Note: the PDK is modified. The flow below ran on ASAP7 with modified .lib files, in which the cells' delays, pin capacitances and power were randomly rescaled. The results are therefore not those of the original ASAP7. The other PDK files (.lef, .gds, wire RC) are unchanged.

$ cat config.mk
export PLATFORM = asap7
export DESIGN_NAME = instr_encoder
export DESIGN_NICKNAME = d
export VERILOG_FILES = /design/src/rtl/instr_encoder_pkg.sv /design/src/rtl/instr_encoder_field_pack.sv /design/src/rtl/instr_encoder.sv
export SDC_FILE = /design/constraint.sdc
export NUM_CORES = 1
export LEC_CHECK = 0
export BUFFER_PORTS_ARGS = -buffer_cell BUFx3_ASAP7_75t_R
export CELL_PAD_IN_SITES_DETAIL_PLACEMENT = 1
export CELL_PAD_IN_SITES_GLOBAL_PLACEMENT = 1
export CORE_MARGIN = 0.5
export CORE_UTILIZATION = 25
export CORNER = WC
export CTS_BUF_LIST = BUFx8_ASAP7_75t_R
export DETAILED_ROUTE_END_ITERATION = 7
export PLACE_DENSITY = 0.65
export SYNTH_ARGS = -nofsm -noshare
export SYNTH_HDL_FRONTEND = slang
export SYNTH_SLANG_ARGS = --single-unit
export WC_NLDM_LIB_FILES = /design/modified/asap7sc7p5t_AO_RVT_SS_nldm_211120.lib /design/modified/asap7sc7p5t_INVBUF_RVT_SS_nldm_220122.lib /design/modified/asap7sc7p5t_OA_RVT_SS_nldm_211120.lib /design/modified/asap7sc7p5t_SIMPLE_RVT_SS_nldm_211120.lib /design/modified/asap7sc7p5t_SEQ_RVT_SS_nldm_220123.lib
$ cat constraint.sdc
# times in ps, capacitances in fF
create_clock -name clk -period 410 [get_ports clk]
set_input_delay 41 -clock clk [delete_from_list [all_inputs] [get_ports clk]]
set_output_delay 41 -clock clk [all_outputs]
set_load 3 [all_outputs]
$ cat src/rtl/instr_encoder_pkg.sv
// instr_encoder_pkg: mnemonic, opcode and func constants shared with the control decoder.
package instr_encoder_pkg;
  localparam logic [4:0] M_ADD   = 5'd0;
  localparam logic [4:0] M_ADDU  = 5'd1;
  localparam logic [4:0] M_SUB   = 5'd2;
  localparam logic [4:0] M_SUBU  = 5'd3;
  localparam logic [4:0] M_AND   = 5'd4;
  localparam logic [4:0] M_OR    = 5'd5;
  localparam logic [4:0] M_XOR   = 5'd6;
  localparam logic [4:0] M_NOR   = 5'd7;
  localparam logic [4:0] M_SLT   = 5'd8;
  localparam logic [4:0] M_SLTU  = 5'd9;
  localparam logic [4:0] M_ADDI  = 5'd10;
  localparam logic [4:0] M_ADDIU = 5'd11;
  localparam logic [4:0] M_ANDI  = 5'd12;
  localparam logic [4:0] M_ORI   = 5'd13;
  localparam logic [4:0] M_SLTI  = 5'd14;
  localparam logic [4:0] M_SLTIU = 5'd15;
  localparam logic [4:0] M_LW    = 5'd16;
  localparam logic [4:0] M_SW    = 5'd17;
  localparam logic [4:0] M_BEQ   = 5'd18;
  localparam logic [4:0] M_BNE   = 5'd19;
  localparam logic [5:0] OP_RTYPE = 6'h00;
  localparam logic [5:0] OP_ADDI  = 6'h08;
  localparam logic [5:0] OP_ADDIU = 6'h09;
  localparam logic [5:0] OP_ANDI  = 6'h0C;
  localparam logic [5:0] OP_ORI   = 6'h0D;
  localparam logic [5:0] OP_SLTI  = 6'h0A;
  localparam logic [5:0] OP_SLTIU = 6'h0B;
  localparam logic [5:0] OP_LW    = 6'h23;
  localparam logic [5:0] OP_SW    = 6'h2B;
  localparam logic [5:0] OP_BEQ   = 6'h04;
  localparam logic [5:0] OP_BNE   = 6'h05;
  localparam logic [5:0] F_ADD  = 6'h20;
  localparam logic [5:0] F_ADDU = 6'h21;
  localparam logic [5:0] F_SUB  = 6'h22;
  localparam logic [5:0] F_SUBU = 6'h23;
  localparam logic [5:0] F_AND  = 6'h24;
  localparam logic [5:0] F_OR   = 6'h25;
  localparam logic [5:0] F_XOR  = 6'h26;
  localparam logic [5:0] F_NOR  = 6'h27;
  localparam logic [5:0] F_SLT  = 6'h2A;
  localparam logic [5:0] F_SLTU = 6'h2B;
endpackage

$ cat src/rtl/instr_encoder_field_pack.sv
// instr_field_pack: combinational mnemonic + fields to {legal, 32-bit MIPS word}.
module instr_field_pack
  import instr_encoder_pkg::*;
(
  input  logic [4:0]  mnem,
  input  logic [4:0]  rs,
  input  logic [4:0]  rt,
  input  logic [4:0]  rd,
  input  logic [15:0] imm,
  output logic        legal,
  output logic [31:0] word
);
  logic       r_type;
  logic [5:0] func;
  logic [5:0] op;
  always_comb begin
    func = 6'h00;
    op = OP_RTYPE;
    case (mnem)
      M_ADD:   func = F_ADD;
      M_ADDU:  func = F_ADDU;
      M_SUB:   func = F_SUB;
      M_SUBU:  func = F_SUBU;
      M_AND:   func = F_AND;
      M_OR:    func = F_OR;
      M_XOR:   func = F_XOR;
      M_NOR:   func = F_NOR;
      M_SLT:   func = F_SLT;
      M_SLTU:  func = F_SLTU;
      M_ADDI:  op = OP_ADDI;
      M_ADDIU: op = OP_ADDIU;
      M_ANDI:  op = OP_ANDI;
      M_ORI:   op = OP_ORI;
      M_SLTI:  op = OP_SLTI;
      M_SLTIU: op = OP_SLTIU;
      M_LW:    op = OP_LW;
      M_SW:    op = OP_SW;
      M_BEQ:   op = OP_BEQ;
      M_BNE:   op = OP_BNE;
      default: ;
    endcase
    r_type = mnem <= M_SLTU;
    legal = mnem <= M_BNE;
    word = r_type ? {OP_RTYPE, rs, rt, rd, 5'b00000, func} : {op, rs, rt, imm};
  end
endmodule

$ cat src/rtl/instr_encoder.sv
// instr_encoder: registered valid/ready encoder of symbolic requests into MIPS words,
// tracking the imem write address and the count of emitted words.
module instr_encoder
  import instr_encoder_pkg::*;
#(
  parameter int ADDR_W    = 8,
  parameter int BASE_ADDR = 0
) (
  input  logic              clk,
  input  logic              reset,
  input  logic              flush,
  input  logic              in_valid,
  output logic              in_ready,
  input  logic [4:0]        in_mnem,
  input  logic [4:0]        in_rs,
  input  logic [4:0]        in_rt,
  input  logic [4:0]        in_rd,
  input  logic [15:0]       in_imm,
  output logic              out_valid,
  input  logic              out_ready,
  output logic [31:0]       out_instr,
  output logic [ADDR_W-1:0] out_addr,
  output logic [15:0]       instr_count,
  output logic              err_illegal
);
  logic        legal;
  logic [31:0] word;
  logic        acc;
  logic        hs;
  instr_field_pack u_pack (
    .mnem(in_mnem), .rs(in_rs), .rt(in_rt), .rd(in_rd), .imm(in_imm),
    .legal(legal), .word(word)
  );
  assign in_ready = !out_valid || out_ready;
  assign acc = in_valid && in_ready;
  assign hs = out_valid && out_ready;
  // out_addr advances on drain, so an idle register already holds the next word's address
  always_ff @(posedge clk or posedge reset) begin
    if (reset) begin
      out_valid <= 1'b0;
      out_instr <= 32'h0;
      out_addr <= ADDR_W'(BASE_ADDR);
      instr_count <= 16'h0;
      err_illegal <= 1'b0;
    end else if (flush) begin
      out_valid <= 1'b0;
      out_addr <= ADDR_W'(BASE_ADDR);
      instr_count <= 16'h0;
      err_illegal <= 1'b0;
    end else begin
      err_illegal <= acc && !legal;
      out_valid <= acc ? legal : (out_valid && !hs);
      if (acc && legal) out_instr <= word;
      if (hs) out_addr <= out_addr + ADDR_W'(4);
      if (hs && instr_count != 16'hFFFF) instr_count <= instr_count + 16'd1;
    end
  end
endmodule

$ cat asap7_excerpts/config.mk
# Excerpt of asap7/config.mk
# A value set with ?= is a default, which the design's own settings replace.
export DONT_USE_CELLS          = *x1p*_ASAP7* *xp*_ASAP7*
export DONT_USE_CELLS          += SDF* ICG*
export PLACE_DENSITY ?= 0.60
export MIN_ROUTING_LAYER       ?= M2
export MIN_CLK_ROUTING_LAYER   ?= M4
export MAX_ROUTING_LAYER       ?= M7
$ cat asap7_excerpts/tech.lef
# Excerpt of asap7/lef/asap7_tech_1x_201209.lef
LAYER M1
  TYPE ROUTING ;
  DIRECTION VERTICAL ;
  PITCH 0.036 ;
  WIDTH 0.018 ;
END M1
LAYER M2
  TYPE ROUTING ;
  DIRECTION HORIZONTAL ;
  WIDTH 0.018 ;
  PITCH 0.045 0.036 ;
END M2
LAYER M3
  TYPE ROUTING ;
  DIRECTION VERTICAL ;
  PITCH 0.036 ;
  WIDTH 0.018 ;
END M3
LAYER M4
  TYPE ROUTING ;
  DIRECTION HORIZONTAL ;
  PITCH 0.048 ;
  WIDTH 0.024 ;
END M4
LAYER M5
  TYPE ROUTING ;
  DIRECTION VERTICAL ;
  PITCH 0.048 ;
  WIDTH 0.024 ;
END M5
LAYER M6
  TYPE ROUTING ;
  DIRECTION HORIZONTAL ;
  PITCH 0.064 ;
  WIDTH 0.032 ;
END M6
LAYER M7
  TYPE ROUTING ;
  DIRECTION VERTICAL ;
  PITCH 0.064 ;
  WIDTH 0.032 ;
  TYPE ROUTING ;
  DIRECTION VERTICAL ;
END M7
# Excerpt of asap7/lef/asap7sc7p5t_28_R_1x_220121a.lef
SITE asap7sc7p5t
  CLASS CORE ;
  SIZE 0.054 BY 0.270 ;
END asap7sc7p5t
$ cat asap7_excerpts/setRC.tcl
# Excerpt of asap7/setRC.tcl
# Resistance in kohm and capacitance in fF, per um of wire. Final timing uses extracted values instead.
set_layer_rc -layer M2 -resistance 4.62311E-02 -capacitance 1.84542E-01
set_layer_rc -layer M3 -resistance 3.63251E-02 -capacitance 1.53955E-01
set_layer_rc -layer M4 -resistance 2.03083E-02 -capacitance 1.89434E-01
set_layer_rc -layer M5 -resistance 1.93005E-02 -capacitance 1.71593E-01
set_layer_rc -layer M6 -resistance 1.18619E-02 -capacitance 1.76146E-01
set_layer_rc -layer M7 -resistance 1.25311E-02 -capacitance 1.47030E-01
set_wire_rc -signal -resistance 3.23151E-02 -capacitance 1.73323E-01
set_wire_rc -clock -resistance 5.13971E-02 -capacitance 1.44549E-01
$ cat asap7_excerpts/modified/cells.lib
/* modified .lib: these are not the original PDK's values */
/* Excerpt of the modified library that the flow read. It holds, for a selection of cell families,
   the type with the most instances after synthesis of the first run. It also covers part of the
   worst setup path after layout of the first run. Some of that path's arcs have their delay table,
   with only the index points near the path's slews and loads. Further tables are examples, with
   their first few index points only. All files have the units and conditions of the first. Other
   cells, attributes and tables are omitted. */
/* /design/modified/asap7sc7p5t_AO_RVT_SS_nldm_211120.lib (modified) */
library (asap7sc7p5t_AO_RVT_SS_nldm_211120) {
  delay_model : table_lookup;
  capacitive_load_unit (1,ff);
  leakage_power_unit : "1pW";
  time_unit : "1ps";
  voltage_unit : "1V";
  nom_voltage : 0.63;
  lu_table_template (delay_template_7x7_x1) {
    variable_1 : input_net_transition;
    variable_2 : total_output_net_capacitance;
  }
  cell (AO21x1_ASAP7_75t_R) {
    area : 0.08748;
    leakage_power () {
      value : 1276.46;
    }
    pin (Y) {
      direction : output;
      function : "(A1 * A2) + (B)";
      timing () {
        related_pin : "A1";
        timing_sense : positive_unate;
        timing_type : combinational;
        cell_rise (delay_template_7x7_x1) {
          index_1 ("80, 160");
          index_2 ("5.76, 11.52");
          values ( \
            "50.381, 75.8476", \
            "56.9006, 82.5688" \
          );
        }
      }
    }
    pin (A1) {
      direction : input;
      capacitance : 0.550521;
    }
    pin (A2) {
      direction : input;
      capacitance : 0.56523;
    }
    pin (B) {
      direction : input;
      capacitance : 0.566181;
    }
  }
}
/* /design/modified/asap7sc7p5t_INVBUF_RVT_SS_nldm_220122.lib (modified) */
library (asap7sc7p5t_INVBUF_RVT_SS_nldm_211120) {
  lu_table_template (delay_template_7x7_x1) {
    variable_1 : input_net_transition;
    variable_2 : total_output_net_capacitance;
  }
  power_lut_template (power_template_7x7_x1) {
    variable_1 : input_transition_time;
    variable_2 : total_output_net_capacitance;
  }
  cell (BUFx2_ASAP7_75t_R) {
    area : 0.0729;
    leakage_power () {
      value : 1263.55;
    }
    pin (Y) {
      direction : output;
      function : "A";
      timing () {
        related_pin : "A";
        timing_sense : positive_unate;
        timing_type : combinational;
        cell_rise (delay_template_7x7_x1) {
          index_1 ("5, 10");
          index_2 ("1.44, 2.88, 5.76");
          values ( \
            "24.8952, 30.2989, 40.1527", \
            "26.8303, 32.2581, 42.0105" \
          );
        }
      }
    }
    pin (A) {
      direction : input;
      capacitance : 0.471045;
    }
  }
  cell (INVx1_ASAP7_75t_R) {
    area : 0.04374;
    leakage_power () {
      value : 671.8;
    }
    pin (Y) {
      direction : output;
      function : "!A";
      timing () {
        related_pin : "A";
        timing_sense : negative_unate;
        timing_type : combinational;
        cell_rise (delay_template_7x7_x1) {
          index_1 ("5, 10");
          index_2 ("0.72, 1.44, 2.88");
          values ( \
            "10.4328, 15.3545, 25.0726", \
            "12.2908, 17.2464, 26.9757" \
          );
        }
      }
      internal_power () {
        related_pin : "A";
        rise_power (power_template_7x7_x1) {
          index_1 ("5, 10, 20");
          index_2 ("0.72, 1.44");
          values ( \
            "0.0786203, 0.079834", \
            "0.0763728, 0.0781028", \
            "0.0737976, 0.0749937" \
          );
        }
      }
    }
    pin (A) {
      direction : input;
      capacitance : 0.752396;
    }
  }
}
/* /design/modified/asap7sc7p5t_OA_RVT_SS_nldm_211120.lib (modified) */
library (asap7sc7p5t_OA_RVT_SS_nldm_211120) {
  lu_table_template (delay_template_7x7_x1) {
    variable_1 : input_net_transition;
    variable_2 : total_output_net_capacitance;
  }
  cell (OA21x2_ASAP7_75t_R) {
    area : 0.10206;
    leakage_power () {
      value : 1522.36;
    }
    pin (Y) {
      direction : output;
      function : "(A1 * B) + (A2 * B)";
      timing () {
        related_pin : "A1";
        timing_sense : positive_unate;
        timing_type : combinational;
        cell_rise (delay_template_7x7_x1) {
          index_1 ("5, 10");
          index_2 ("1.44, 2.88, 5.76");
          values ( \
            "26.2717, 31.3196, 40.1301", \
            "27.6037, 32.6586, 41.472" \
          );
        }
      }
    }
    pin (A1) {
      direction : input;
      capacitance : 0.466835;
    }
    pin (A2) {
      direction : input;
      capacitance : 0.494061;
    }
    pin (B) {
      direction : input;
      capacitance : 0.483763;
    }
  }
}
/* /design/modified/asap7sc7p5t_SIMPLE_RVT_SS_nldm_211120.lib (modified) */
library (asap7sc7p5t_SIMPLE_RVT_SS_nldm_211120) {
  lu_table_template (delay_template_7x7_x1) {
    variable_1 : input_net_transition;
    variable_2 : total_output_net_capacitance;
  }
  power_lut_template (power_template_7x7_x1) {
    variable_1 : input_transition_time;
    variable_2 : total_output_net_capacitance;
  }
  cell (AND2x2_ASAP7_75t_R) {
    area : 0.08748;
    leakage_power () {
      value : 1468;
    }
    pin (Y) {
      direction : output;
      function : "(A * B)";
    }
    pin (A) {
      direction : input;
      capacitance : 0.59517;
    }
    pin (B) {
      direction : input;
      capacitance : 0.652216;
    }
  }
  cell (AND3x1_ASAP7_75t_R) {
    area : 0.08748;
    pin (Y) {
      direction : output;
      function : "(A * B * C)";
      timing () {
        related_pin : "C";
        timing_sense : positive_unate;
        timing_type : combinational;
        cell_rise (delay_template_7x7_x1) {
          index_1 ("10, 20");
          index_2 ("0.72, 1.44");
          values ( \
            "22.6433, 26.4176", \
            "23.9734, 27.7302" \
          );
        }
      }
    }
    pin (A) {
      direction : input;
      capacitance : 0.729728;
    }
    pin (B) {
      direction : input;
      capacitance : 0.679807;
    }
    pin (C) {
      direction : input;
      capacitance : 0.678756;
    }
  }
  cell (NAND2x1_ASAP7_75t_R) {
    area : 0.08748;
    leakage_power () {
      value : 1040.3;
    }
    pin (Y) {
      direction : output;
      function : "(!A) + (!B)";
      timing () {
        related_pin : "A";
        timing_sense : negative_unate;
        timing_type : combinational;
        cell_rise (delay_template_7x7_x1) {
          index_1 ("5, 10");
          index_2 ("0.72, 1.44");
          values ( \
            "9.35964, 12.3275", \
            "10.3877, 13.381" \
          );
        }
      }
    }
    pin (A) {
      direction : input;
      capacitance : 0.860156;
    }
    pin (B) {
      direction : input;
      capacitance : 0.859733;
    }
  }
  cell (NOR2x1_ASAP7_75t_R) {
    area : 0.08748;
    leakage_power () {
      value : 1027.92;
    }
    pin (Y) {
      direction : output;
      function : "(!A * !B)";
      timing () {
        related_pin : "A";
        timing_sense : negative_unate;
        timing_type : combinational;
        cell_rise (delay_template_7x7_x1) {
          index_1 ("10, 20, 40");
          index_2 ("5.76, 11.52");
          values ( \
            "48.3122, 85.2631", \
            "51.2653, 88.2386", \
            "56.6277, 93.4863" \
          );
        }
      }
    }
    pin (A) {
      direction : input;
      capacitance : 0.921401;
    }
    pin (B) {
      direction : input;
      capacitance : 0.936541;
    }
  }
  cell (OR2x2_ASAP7_75t_R) {
    area : 0.08748;
    leakage_power () {
      value : 1818.61;
    }
    pin (Y) {
      direction : output;
      function : "(A) + (B)";
    }
    pin (A) {
      direction : input;
      capacitance : 0.543989;
    }
    pin (B) {
      direction : input;
      capacitance : 0.559844;
    }
  }
  cell (OR3x1_ASAP7_75t_R) {
    area : 0.08748;
    pin (Y) {
      direction : output;
      function : "(A) + (B) + (C)";
      timing () {
        related_pin : "C";
        timing_sense : positive_unate;
        timing_type : combinational;
        cell_rise (delay_template_7x7_x1) {
          index_1 ("20, 40, 80");
          index_2 ("1.44, 2.88");
          values ( \
            "17.2417, 22.5568", \
            "20.703, 26.0348", \
            "25.4494, 30.7895" \
          );
        }
      }
    }
    pin (A) {
      direction : input;
      capacitance : 0.631556;
    }
    pin (B) {
      direction : input;
      capacitance : 0.587538;
    }
    pin (C) {
      direction : input;
      capacitance : 0.588138;
    }
  }
  cell (OR4x1_ASAP7_75t_R) {
    area : 0.10206;
    pin (Y) {
      direction : output;
      function : "(A) + (B) + (C) + (D)";
      timing () {
        related_pin : "A";
        timing_sense : positive_unate;
        timing_type : combinational;
        cell_fall (delay_template_7x7_x1) {
          index_1 ("40, 80");
          index_2 ("1.44, 2.88, 5.76, 11.52");
          values ( \
            "35.5784, 41.2268, 50.5915, 67.1546", \
            "41.2783, 47.0169, 56.4054, 73.0016" \
          );
        }
      }
    }
    pin (A) {
      direction : input;
      capacitance : 0.637086;
    }
    pin (B) {
      direction : input;
      capacitance : 0.586362;
    }
    pin (C) {
      direction : input;
      capacitance : 0.581731;
    }
    pin (D) {
      direction : input;
      capacitance : 0.603688;
    }
  }
  cell (TIEHIx1_ASAP7_75t_R) {
    area : 0.04374;
    leakage_power () {
      value : 1.08338;
    }
    pin (H) {
      direction : output;
      function : "1";
    }
  }
  cell (XNOR2x2_ASAP7_75t_R) {
    area : 0.16038;
    leakage_power () {
      value : 2755.17;
    }
    pin (Y) {
      direction : output;
      function : "(A * B) + (!A * !B)";
      timing () {
        related_pin : "A";
        timing_sense : positive_unate;
        timing_type : combinational;
        when : "B";
        cell_rise (delay_template_7x7_x1) {
          index_1 ("5, 10, 20");
          index_2 ("1.44, 2.88, 5.76");
          values ( \
            "18.3688, 21.7587, 27.616", \
            "19.1311, 22.5222, 28.3801", \
            "20.6335, 24.0185, 29.8781" \
          );
        }
      }
      internal_power () {
        related_pin : "B";
        when : "!A";
        rise_power (power_template_7x7_x1) {
          index_1 ("5, 10, 20");
          index_2 ("1.44, 2.88, 5.76");
          values ( \
            "0.40611, 0.411904, 0.417513", \
            "0.402394, 0.408066, 0.413696", \
            "0.398728, 0.404433, 0.410091" \
          );
        }
      }
    }
    pin (A) {
      direction : input;
      capacitance : 0.893169;
    }
    pin (B) {
      direction : input;
      capacitance : 0.850203;
    }
  }
}
/* /design/modified/asap7sc7p5t_SEQ_RVT_SS_nldm_220123.lib (modified) */
library (asap7sc7p5t_SEQ_RVT_SS_nldm_220123) {
  lu_table_template (delay_template_7x7) {
    variable_1 : input_net_transition;
    variable_2 : total_output_net_capacitance;
  }
  power_lut_template (passive_power_template_7x1) {
    variable_1 : input_transition_time;
  }
  cell (DFFASRHQNx1_ASAP7_75t_R) {
    area : 0.37908;
    leakage_power () {
      value : 5045.53;
    }
    pin (QN) {
      direction : output;
      function : "IQN";
      timing () {
        related_pin : "CLK";
        timing_sense : non_unate;
        timing_type : rising_edge;
        cell_fall (delay_template_7x7) {
          index_1 ("20, 40");
          index_2 ("2.88, 5.76");
          values ( \
            "99.584, 118.28", \
            "105.876, 124.559" \
          );
        }
      }
    }
    pin (CLK) {
      direction : input;
      capacitance : 0.416623;
      internal_power () {
        when : "(!D * !RESETN * !SETN * !QN)";
        rise_power (passive_power_template_7x1) {
          index_1 ("5, 10");
          values ( \
            "0.18255, 0.181199" \
          );
        }
      }
    }
    pin (D) {
      direction : input;
      capacitance : 0.506699;
    }
    pin (RESETN) {
      direction : input;
      capacitance : 0.675864;
    }
    pin (SETN) {
      direction : input;
      capacitance : 0.985354;
    }
    ff (IQN,IQNN) {
      clear : "!SETN";
      clocked_on : "CLK";
      next_state : "!D";
      preset : "!RESETN";
    }
  }
}
# results with the modified .lib
; ---- Word-level counts from Yosys, hierarchy flattened
; Index checks and enable logic that the tools add are counted.
[word_totals]
regBits = 58
in_bits = 41
word_cells = 54
[classes]
addsub = 2
n_lt_le_gt_ge = 2
eq_ne = 20
muxes = 10
bitwise = 1
reduce_logical = 14
[ops]
columns = operator, count
row1 = $pmux W6 S10, 2
row2 = $eq A5 B4 Y1 const B, 8
row3 = $mux W16, 2
row4 = $mux W32, 1
row5 = $eq A5 B3 Y1 const B, 4
row6 = $eq A5 B5 Y1 const B, 4
row7 = $add A16 B1 Y16 const B, 1
row8 = $mux W8, 2
row9 = $ne A16 B16 Y1 const B, 1
row10 = $eq A5 B2 Y1 const B, 2
row11 = $add A8 B3 Y8 const B, 1
row12 = $logic_and A1 B1 Y1, 6
row13 = $eq A5 B1 Y1 const B, 1
row14 = $le A5 B4 Y1 const B, 1
row15 = $le A5 B5 Y1 const B, 1
row16 = $logic_not A5 Y1, 1
row17 = $reduce_bool A2 Y1, 2
row18 = $logic_not A1 Y1, 3
row19 = $mux W1, 3
row20 = $reduce_and A2 Y1, 1
row21 = $logic_or A1 B1 Y1, 1
row22 = $not A1 Y1, 1

; ---- Logic depth before layout (Yosys ltp)
; Gate-level depths: netlist of the first run.
[logic_depth]
word_depth = 5
depth_mapped = 7

; ---- Hierarchy
; Synthesis of the first run repeated with hierarchy kept, for this count alone.
[hier_totals]
hier_cells = 369
area_unflattened_um2 = 48.245
[by_module_without_submodules]
columns = mod, instances, cells_each, area_per_inst_um2
row1 = instr_encoder, 1, 307, 42.501
row2 = instr_field_pack, 1, 62, 5.745

; ---- Worst setup path after synthesis of the first run
; No wires, ideal clock.
[synth_timing]
kind = reg2reg
start = register out_valid
end = register out_instr[0]
setup_ps = 32.4
arrival_ps = 308.4
slack_ps = 69.3
path_stages_with_launch = 8
path_buffers = 1
path_cell_list = DFFASRHQNx1 -> NOR2x2 -> INVx3 -> AND3x2 -> OA21x2 -> BUFx6f -> OA211x2 -> AOI21x1
[synth_between]
elab_chain_len = 5
[synth_lines]
columns = item, line_no
row1 = "start, declared", instr_encoder.sv:19  ; output logic out_valid,
row2 = "start signal, assigned", instr_encoder.sv:52  ; out_valid <= acc ? legal : (out_valid && !hs);
row3 = $logic_not A1 Y1, instr_encoder.sv:34  ; assign in_ready = !out_valid || out_ready;
row4 = $logic_or A1 B1 Y1, instr_encoder.sv:34
row5 = named net in_ready, instr_encoder.sv:13  ; output logic in_ready,
row6 = $logic_and A1 B1 Y1, instr_encoder.sv:35  ; assign acc = in_valid && in_ready;
row7 = $logic_and A1 B1 Y1, instr_encoder.sv:53  ; if (acc && legal) out_instr <= word;
row8 = $reduce_and A2 Y1 (no source line), -
row9 = "end signal, assigned", instr_encoder.sv:53
row10 = "end, declared", instr_encoder.sv:21  ; output logic [31:0] out_instr,
; The timed path passes the listed nets, and every way through them passes these cells.
; A chain may end at the register's enable or synchronous reset.

; ---- Worst setup path in the final report of the first run
[layout_timing]
start = register instr_count[8]
end = register instr_count[4]
[layout_between]
elab_chain_len = 3
[layout_lines]
columns = item, line_no
row1 = "start, declared", instr_encoder.sv:23  ; output logic [15:0] instr_count,
row2 = "start signal, assigned", instr_encoder.sv:55  ; if (hs && instr_count != 16'hFFFF) instr_count <= instr_count + 16'd1;
row3 = $ne A16 B16 Y1, instr_encoder.sv:55
row4 = $logic_and A1 B1 Y1, instr_encoder.sv:55
row5 = $reduce_bool A2 Y1 (no source line), -
; Every way passes these cells.

; ---- Use of the excerpt's cells after synthesis of the first run
[synth_cell_usage]
columns = lib_cell, count, area_um2
row1 = INVx1, 70, 3.062
row2 = DFFASRHQNx1, 55, 20.849
row3 = OA21x2, 14, 1.429
row4 = OR2x2, 14, 1.225
row5 = AND2x2, 12, 1.050
row6 = XNOR2x2, 11, 1.764
row7 = AND3x1, 11, 0.962
row8 = NAND2x1, 11, 0.962
row9 = OR3x1, 11, 0.962
row10 = AO21x1, 10, 0.875
row11 = OR4x1, 8, 0.816
row12 = BUFx2, 8, 0.583
row13 = NOR2x1, 5, 0.437
row14 = TIEHIx1, 1, 0.044
row15 = types not in the excerpt (18), 55, 6.648
row16 = all cells, 296, 41.670

; ---- Worst setup path after layout of the first run, arc by arc
; Extracted parasitics: loads include the wires, and delays are computed at the effective capacitance, not at the whole load.
[layout_path_start]
kind = reg2reg
launch_clock_arrival_ps = 73.2
[layout_arcs]
columns = lib_cell, pins, edge_in_out, wire_delay_in_ps, in_slew_ps, fanout, load_fF, cell_delay_ps
row1 = DFFASRHQNx1, CLK to QN, rise to fall, 0.0, 30.3, 5, 3.88, 109.2
row2 = OR4x1, A to Y, fall to fall, 0.3, 65.1, 5, 3.93, 48.0
row3 = NOR2x1, A to Y, fall to rise, 0.4, 32.2, 8, 6.18, 56.7
row4 = AO21x1, A1 to Y, rise to rise, 1.1, 98.5, 7, 5.89, 52.1
row5 = OR3x1, C to Y, rise to rise, 0.7, 64.6, 2, 1.93, 25.4
row6 = AND3x1, C to Y, rise to rise, 0.1, 19.1, 1, 0.55, 23.0
[layout_capture]
arrival_ps = 390.2
required_ps = 456.9
slack_ps = 66.7

# results with the modified .lib
==> results of run 1 <==
## cell usage after synthesis (all sizes together)
cell / instances
AO21: 10
AO222: 1
AOI22: 1
OR5: 4
AO22: 6
NOR2: 6
AOI21: 9
INV: 71
TIELO: 1
TIEHI: 1
OA21: 14
AND4: 1
AOI211: 3
OR3: 11
OAI22: 1
OA211: 8
NAND2: 11
AO32: 2
AND2: 13
OR2: 14
AND3: 12
OR4: 8
XNOR2: 11
BUF: 15
DFFASRHQN: 55
OAI21: 7
## through the flow
step | hold slack [ps] | cell area (sq um) | std cells | setup WS (ps)
after global routing | 0.282 | 56.3 | 549 | 57.3
after detailed placement | 66.2 | 54.5 | 531 | 70.4
after CTS | 1.66 | 56.3 | 549 | 66.0
after floorplan | 40.0 | 44.1 | 352 | 69.3
final | 4.48 | 56.3 | 549 | 66.7
after global placement | 66.1 | 54.5 | 531 | 78.7
## registers in the layout, indices dropped and copies added, names as in the netlist
signal	cells
out_addr	6
out_valid	1
err_illegal	1
out_instr	31
instr_count	16
## critical path, delay by kind of cell (launching register included)
family | cells | cell delay [ps]
AND/OR/NAND/NOR | 4 | 153
flip-flops | 1 | 109
AO/OA/AOI/OAI | 1 | 52
## worst paths after layout
path / end / slack, ps / cells after the start
max: instr_count[4]$_DFFE_PP0P_ / 67 / 5
min: out_instr[16]$_DFFE_PP0P_ / 4 / 3
max reg2reg: instr_count[4]$_DFFE_PP0P_ / 67 / 5
min reg2reg: out_instr[12]$_DFFE_PP0P_ / 71 / 1
max in group asynchronous: out_instr[0]$_DFFE_PP0P_ / 291 / 3
min in group asynchronous: out_addr[5]$_DFFE_PP0P_ / 7 / 2
## layout make-up
class	count	area, sq um	area share
Clock buffer	5	0.875	0.0155
Sequential cell	55	20.8	0.370
Multi-Input combinational cell	153	16.3	0.290
Tie cell	58	2.54	0.0450
Clock inverter	3	0.233	0.00414
Timing Repair Buffer	110	9.59	0.170
Inverter	71	3.16	0.0562
Tap cell	94	2.74	0.0487
## repair_timing
item	in CTS	in global routing
hold buffers	10	0
hold endpoints to repair	11	0
setup buffers	0	0
## report_power, final
part	total, W	switching [W]	internal, W
combinational	0.0000905	0.0000477	0.0000424
sequential	0.000104	0.00000784	0.0000960
clock	0.0000805	0.0000425	0.0000380
## per-layer routing
layer | up-vias | GRT usage
M7 | - | 0
M6 | 0 | 0
M5 | 0 | 0.0199
M4 | 48 | 0.0259
M3 | 184 | 0.122
M2 | 1803 | 0.143
M1 | 1198 | -
## kinds of logic (layout without fill, tap and decap cells)
family                    count (synthesis)  count (layout)  synth area share
buffers and inverters                    86             189             0.105
and+or+nand+nor                          80              80             0.177
DFF                                      55              55             0.500
AOI/OAI and AO/OA                        62              62             0.173
other                                     2              58           0.00210
xor gates and xnor gates                 11              11            0.0423
==> results_dict.tcl, run 1 <==
set metrics [dict create \
    min_period_ps 343 \
    crit_start "instr_count[8]$_DFFE_PP0P_" \
    max_stage_delay_ps 109 \
    clock_sinks 55 \
    hold_class "input port to register" \
    vdd_ir_drop_max_mv 1.63 \
    synthTopCellsByArea "DFFASRHQNx1, INVx1, XNOR2x2" \
    antenna_cells 0 \
    n_fill_cell 990 \
    yosys.area.top_type_share 0.500 \
    gr-total-overflow 0 \
    static-leakage-power_nw 520 \
    drt_iter0_drc 95 \
    vias 3233 \
    rsz0062_at_grt "false" \
    drive_gt1_frac 0.415 \
    io_pins 100 \
    r2r_start "instr_count[8]$_DFFE_PP0P_" \
    min_from "in_rt[0]" \
    hold_viol_final 0 \
    clock_skew_ps 4.14 \
    grt_max_degree 33 \
    h-tree-depth 2 \
    core_area_sq_um 163 \
    syn_area_sq_um 41.7 \
    slew_headroom 0.511 \
    numPortBuffers 96 \
    total_power_w 0.000275 \
    clock_path_buffers 2 \
    grt_usage 0.0635 \
    final_nets 495 \
    avgSynthCellArea_sq_um 0.141 \
    final_util 0.345 \
    start_util 0.255 \
    numCtsBuffers 5 \
    seq_area_frac_synth 0.500 \
    die_y_microns 13.9 \
    period_share 0.837 \
    cts_tree "done" \
    critPathMaxFanout 8 \
    wl_per_cell_microns 1.77 \
    syn_to_final_growth_pct 35.2 \
    worstSetupPathType "register to register" \
    ys_seq_elements 55 \
    max_slew.worst_pin.slew_ps 157 \
    required_ps 457 \
    setup_viol 0 \
    grt_pass1_wl_microns 1570 \
    drc 0 \
    drt-pass1-iter-count 3 \
    path_cells "OR4x1 > NOR2x1 > AO21x1 > OR3x1 > AND3x1" \
    grt_pass1_vias 3215 \
    crit_arrival_ps 390 \
    crit_slowest_cell "DFFASRHQNx1" \
    gp_congestion 0.546 \
    die_w_microns 13.9 \
    power.density_nw_per_um2 4880 \
    synth_largest_area_cell "DFFASRHQNx1" \
    final_cell_mix "BUFx3, INVx1, DFFASRHQNx1, TIEHIx1" \
    syn_inst 296 \
    synth.distinct_cells 32 \
    clk_pin_slew_worst_paths_ps 30 \
    max-cap-violations 0 \
    wl_microns 969 \
    route.m4.wl_microns 84 \
    via_per_inst 5.89 \
    wl_m3_microns 448 \
    setup_tns_ps 0 \
    clk_latency_ps 73 \
    run_status "finished clean" \
    start_kind "register" \
    hpwl_microns 742 \
    ant_nets 0 \
    yosys_warnings 1 \
    slew_viol_final 0 \
    top_layer "M5" \
    root_buffer "BUFx8" \
    end_kind "register" \
    drt-m2-wl_microns 400 \
    rows 47 \
    final_common_cell "BUFx3" \
    max_freq_mhz 2910 \
    ctsResizeCount 0 \
    dieArea_sq_um 193 \
]
No activity file was read; power rests on OpenSTA's default activity.
==> run 2: changes to the inputs <==
clock period = 355 ps   (was 410 ps; I/O delays follow)
# results with the modified .lib
==> run 2 against run 1 <==
Compared with the run above:
- die area did not move
- sequential power is 15% higher
- utilization is 1.3 points higher
- global-route usage hardly changed
- largest cell class unchanged
- sequential share of layout area shrank 1.3 points
- clock skew up 0.64 ps
- routed wire length fell by 0.10%
- clock power grew 21%
- critical path type unchanged
- largest power group unchanged
- critical path depth grew 1
==> results_dict.tcl, run 2 (same netlist as run 1, synthesis figures left out) <==
set metrics [dict create \
    max-cap-violations 0 \
    total_power_w 0.000324 \
    grt_usage 0.0639 \
    finalWorstSetupSlack_ps 22.0 \
    end_kind "register" \
    clock_sinks 55 \
    gp_congestion 0.545 \
    min_period_ps 333 \
    required_ps 402 \
    max_slew.worst_pin.slew_ps 150 \
    critPathMaxFanout 24 \
    hpwl_microns 751 \
    drive_gt1_frac 0.447 \
    die_w_microns 13.9 \
    die_y_microns 13.9 \
    clock_skew_ps 4.78 \
    slew_headroom 0.532 \
    h-tree-depth 2 \
    grt_max_degree 32 \
    io_pins 100 \
    grt_pass1_vias 3363 \
    clock_path_buffers 2 \
    n_fill_cell 986 \
    rows 47 \
    dieArea_sq_um 193 \
    grt_pass1_wl_microns 1590 \
    drt_iter0_drc 62 \
    worstSetupPathType "register to register" \
    largest_reg_flops 31 \
    power.density_nw_per_um2 5540 \
    ctsResizeCount 0 \
    rsz0062_at_grt "false" \
    run_status "finished clean" \
    drc 0 \
    pre_cts_slack_ps 16.4 \
    final_nets 521 \
    ff2ff_setup_slack_ps 22 \
    wl_microns 968 \
    numPortBuffers 96 \
    antenna_cells 0 \
    ant_nets 0 \
    slew_viol_final 0 \
    hold_class "input port to register" \
    setup_viol 0 \
    static-leakage-power_nw 547 \
    hold_viol_final 0 \
    final_util 0.358 \
    max_freq_mhz 3000 \
    top_regs "out_instr: 31 flops, instr_count: 16 flops, out_addr: 6 flops" \
    final_common_cell "BUFx3" \
    syn_to_final_growth_pct 40.2 \
    via_per_inst 5.64 \
    start_kind "register" \
    clk_latency_ps 73 \
    drt-pass1-iter-count 2 \
    vdd_ir_drop_max_mv 1.87 \
    cts_tree "done" \
    crit_arrival_ps 380 \
    finish.instance_area_sq_um 58.4 \
    final_cell_mix "BUFx3, INVx1, DFFASRHQNx1, TIEHIx1, BUFx2" \
    top_register "out_instr" \
    root_buffer "BUFx8" \
    start_util 0.255 \
    wl_per_cell_microns 1.68 \
    place_area_sq_um 55.6 \
    setup_tns_ps 0 \
    clk_pin_slew_worst_paths_ps 31 \
    vias 3244 \
    period_share 0.938 \
    core_area_sq_um 163 \
    numCtsBuffers 5 \
    gr-total-overflow 0 \
]
## run 2: changes by cell type in the layout (fill, tap and decap cells not counted), sizes merged
cell	delta
INV	-1
BUF	+27
## run 2: where the power goes
group | total [W] | switching (W) | internal (W)
clock | 0.0000977 | 0.0000468 | 0.0000508
combinational | 0.000106 | 0.0000550 | 0.0000506
sequential | 0.000120 | 0.00000931 | 0.000111
total | 0.000324 | 0.000111 | 0.000212
## run 2: timing repair
action,4_1_cts,5_1_grt
endpoints found under the hold margin,25,2
setup buffers,0,0
hold buffers,21,2
## run 2: cell type report
| type | count | area, sq um | area share |
|---|---|---|---|
| sequential | 55 | 20.8 | 0.357 |
| multi-input combinational | 153 | 16.3 | 0.280 |
| timing repair buffer | 136 | 11.6 | 0.199 |
| inverter | 71 | 3.16 | 0.0541 |
| tap | 94 | 2.74 | 0.0469 |
| tie | 58 | 2.54 | 0.0434 |
| clock buffer | 6 | 1.05 | 0.0180 |
| clock inverter | 2 | 0.131 | 0.00225 |
## run 2: path summary, 6_finish.rpt
check                                          start                          to  cells past startpoint
hold / removal                                 flush  instr_count[7]$_DFFE_PP0P_                      3
max in group asynchronous                      reset   out_instr[13]$_DFFE_PP0P_                      4
setup / recovery                 out_valid$_DFF_PP0_    out_instr[1]$_DFFE_PP0P_                      6
min in group asynchronous                      reset     out_addr[5]$_DFFE_PP0P_                      3
hold reg to reg            out_instr[31]$_DFFE_PP0P_   out_instr[31]$_DFFE_PP0P_                      1
setup reg to reg                 out_valid$_DFF_PP0_    out_instr[1]$_DFFE_PP0P_                      6
## run 2: per-layer routing
| metal | wire (microns) | global-route usage | vias to the layer above |
|---|---|---|---|
| M5 | 29 | 0.0169 | 0 |
| M3 | 458 | 0.127 | 172 |
| M1 | - | - | 1250 |
| M2 | 397 | 0.141 | 1777 |
| M7 | 0 | 0 | - |
| M6 | 0 | 0 | 0 |
| M4 | 83 | 0.0271 | 45 |
## run 2: per-stage QoR
stage / cells / hold WS [ps]
floorplan: 352 / 34.5
global placement: 544 / 60.5
detailed placement: 544 / 60.7
CTS: 573 / 0.763
global route: 575 / 0.0967
finish: 575 / 1.67
## run 2: critical path: stages (launching register included)
cell and delay (ps):
DFFASRHQNx1 93, NOR2x2 34, INVx3 16, AND3x2 32, OA21x2 70, OA211x2 46, AO21x1 16
==> run 3: changes to the inputs <==
HOLD_SLACK_MARGIN = 5.0   (was unset)
SLEW_MARGIN = 25   (was unset)
# results with the modified .lib
==> run 3 against run 2 <==
Compared with the run above:
- maximum frequency decreased by 0.35%
- utilization is 0.45 points higher
- die area stayed put
- first-iteration DRC count fell by 19%
- critical path depth is the same
- power increased by 0.58%
- via count rose by 1.6%
- clock power about the same
- count of clock-buffer cells in the layout unchanged
- setup slack worse by 1.2 ps
- clock skew down 0.12 ps
- critical path type unchanged
- highest routed layer unchanged
==> results_dict.tcl, run 3 (same netlist as run 1, synthesis figures left out) <==
set metrics [dict create \
    vias 3295 \
    rsz0062_at_grt "false" \
    slew_headroom 0.535 \
    vdd_ir_drop_max_mv 1.87 \
    min_period_ps 334 \
    clock_sinks 55 \
    clk_latency_ps 73 \
    ant_nets 0 \
    required_ps 402 \
    end_kind "register" \
    largest_reg_flops 31 \
    root_buffer "BUFx8" \
    drt-m2-wl_microns 403 \
    max-cap-violations 0 \
    setup_viol 0 \
    dieArea_sq_um 193 \
    io_pins 100 \
    gr-total-overflow 0 \
    power.density_nw_per_um2 5510 \
    slew_viol_final 0 \
    worstSetupPathType "register to register" \
    via_per_inst 5.63 \
    hpwl_microns 751 \
    grt_pass1_vias 3410 \
    clock_skew_ps 4.65 \
    wl_per_cell_microns 1.68 \
    antenna_cells 0 \
    finish.instance_area_sq_um 59.2 \
    core_area_sq_um 163 \
    start_util 0.255 \
    drt_iter0_drc 50 \
    drive_gt1_frac 0.458 \
    max_stage_delay_ps 99 \
    grt_max_degree 32 \
    final_cell_mix "BUFx3, INVx1, DFFASRHQNx1, TIEHIx1, BUFx2" \
    top_register "out_instr" \
    hold_class "input port to register" \
    final_common_cell "BUFx3" \
    crit_arrival_ps 381 \
    ctsResizeCount 0 \
    start_kind "register" \
    clock_path_buffers 2 \
    grt_pass1_wl_microns 1610 \
    gp_congestion 0.545 \
    h-tree-depth 2 \
    hold_viol_final 0 \
    grt_usage 0.0645 \
    clk_pin_slew_worst_paths_ps 29 \
    max_slew.worst_pin.slew_ps 149 \
    wl_m3_microns 470 \
    rows 47 \
    period_share 0.941 \
    drc 0 \
    drt-pass1-iter-count 2 \
    die_y_microns 13.9 \
    syn_to_final_growth_pct 42.0 \
    static-leakage-power_nw 554 \
    critPathMaxFanout 24 \
    crit_slowest_cell "DFFASRHQNx1" \
    max_freq_mhz 2990 \
    cts_tree "done" \
    die_w_microns 13.9 \
    path_cells "NOR2x2 > INVx3 > AND3x2 > OA21x2 > OA211x2 > AOI21x1" \
    run_status "finished clean" \
    route.m4.wl_microns 81 \
    final_nets 531 \
    top_regs "out_instr: 31 flops, instr_count: 16 flops, out_addr: 6 flops" \
    setup_tns_ps 0 \
    ff2ff_setup_slack_ps 21 \
    place_area_sq_um 55.6 \
    numCtsBuffers 5 \
    numPortBuffers 96 \
    wl_microns 984 \
]
run 3: cell types whose count changed in the layout (fill, tap and decap cells not counted):
cell / delta
BUFx2: +10
run 3: stage by stage:
stage | cells | setup WS, ps | utilization | power [W] | hold WS (ps)
after global placement | 544 | 24.5 | 0.341 | 0.000225 | 60.5
after floorplan | 352 | 14.3 | - | 0.000182 | 34.5
after global routing | 585 | 2.50 | 0.363 | 0.000339 | 4.72
after detailed placement | 544 | 16.4 | 0.341 | 0.000226 | 60.7
final | 585 | 20.8 | 0.363 | 0.000326 | 7.53
after CTS | 579 | 14.5 | 0.360 | 0.000329 | 5.36
run 3: worst max-delay path, delay by kind of cell (launching register included):
| family | cells | cell delay [ps] |
|---|---|---|
| AO/OA/AOI/OAI | 3 | 138 |
| flip-flops | 1 | 99 |
| AND/OR/NAND/NOR | 2 | 53 |
| buffers and inverters | 1 | 15 |
run 3: power by group:
part           switching [W]  internal (W)  total (W)
sequential        0.00000933      0.000111   0.000120
clock              0.0000469     0.0000508  0.0000977
combinational      0.0000556     0.0000517   0.000108
total               0.000112      0.000213   0.000326
run 3: layout make-up:
cell class | count | area (sq um)
Tap cell | 94 | 2.74
Sequential cell | 55 | 20.8
Timing Repair Buffer | 146 | 12.3
Multi-Input combinational cell | 153 | 16.3
Clock buffer | 6 | 1.05
Inverter | 71 | 3.16
Fill cell | 994 | 104
Clock inverter | 2 | 0.131
Tie cell | 58 | 2.54
run 3: what timing repair did:
item | CTS | global route
setup buffers | 0 | 0
endpoints found under the hold margin | 51 | 6
hold buffers | 27 | 6
run 3: per-layer routing:
metal | up-vias | track usage | part of all wire
M6 | 0 | 0 | 0
M1 | 1270 | - | -
M4 | 45 | 0.0273 | 0.082
M5 | 0 | 0.0165 | 0.029
M7 | - | 0 | 0
M2 | 1808 | 0.142 | 0.41
M3 | 172 | 0.129 | 0.48
run 3: final timing paths:
check                                          start                   endpoint  depth (start not counted)
max                              out_valid$_DFF_PP0_  out_instr[15]$_DFFE_PP0P_                          6
min                                        in_imm[8]   out_instr[8]$_DFFE_PP0P_                          3
max reg2reg                      out_valid$_DFF_PP0_  out_instr[15]$_DFFE_PP0P_                          6
min reg2reg                out_instr[13]$_DFFE_PP0P_  out_instr[13]$_DFFE_PP0P_                          1
max in group asynchronous                      reset  out_instr[11]$_DFFE_PP0P_                          4
min in group asynchronous                      reset    out_addr[5]$_DFFE_PP0P_                          3
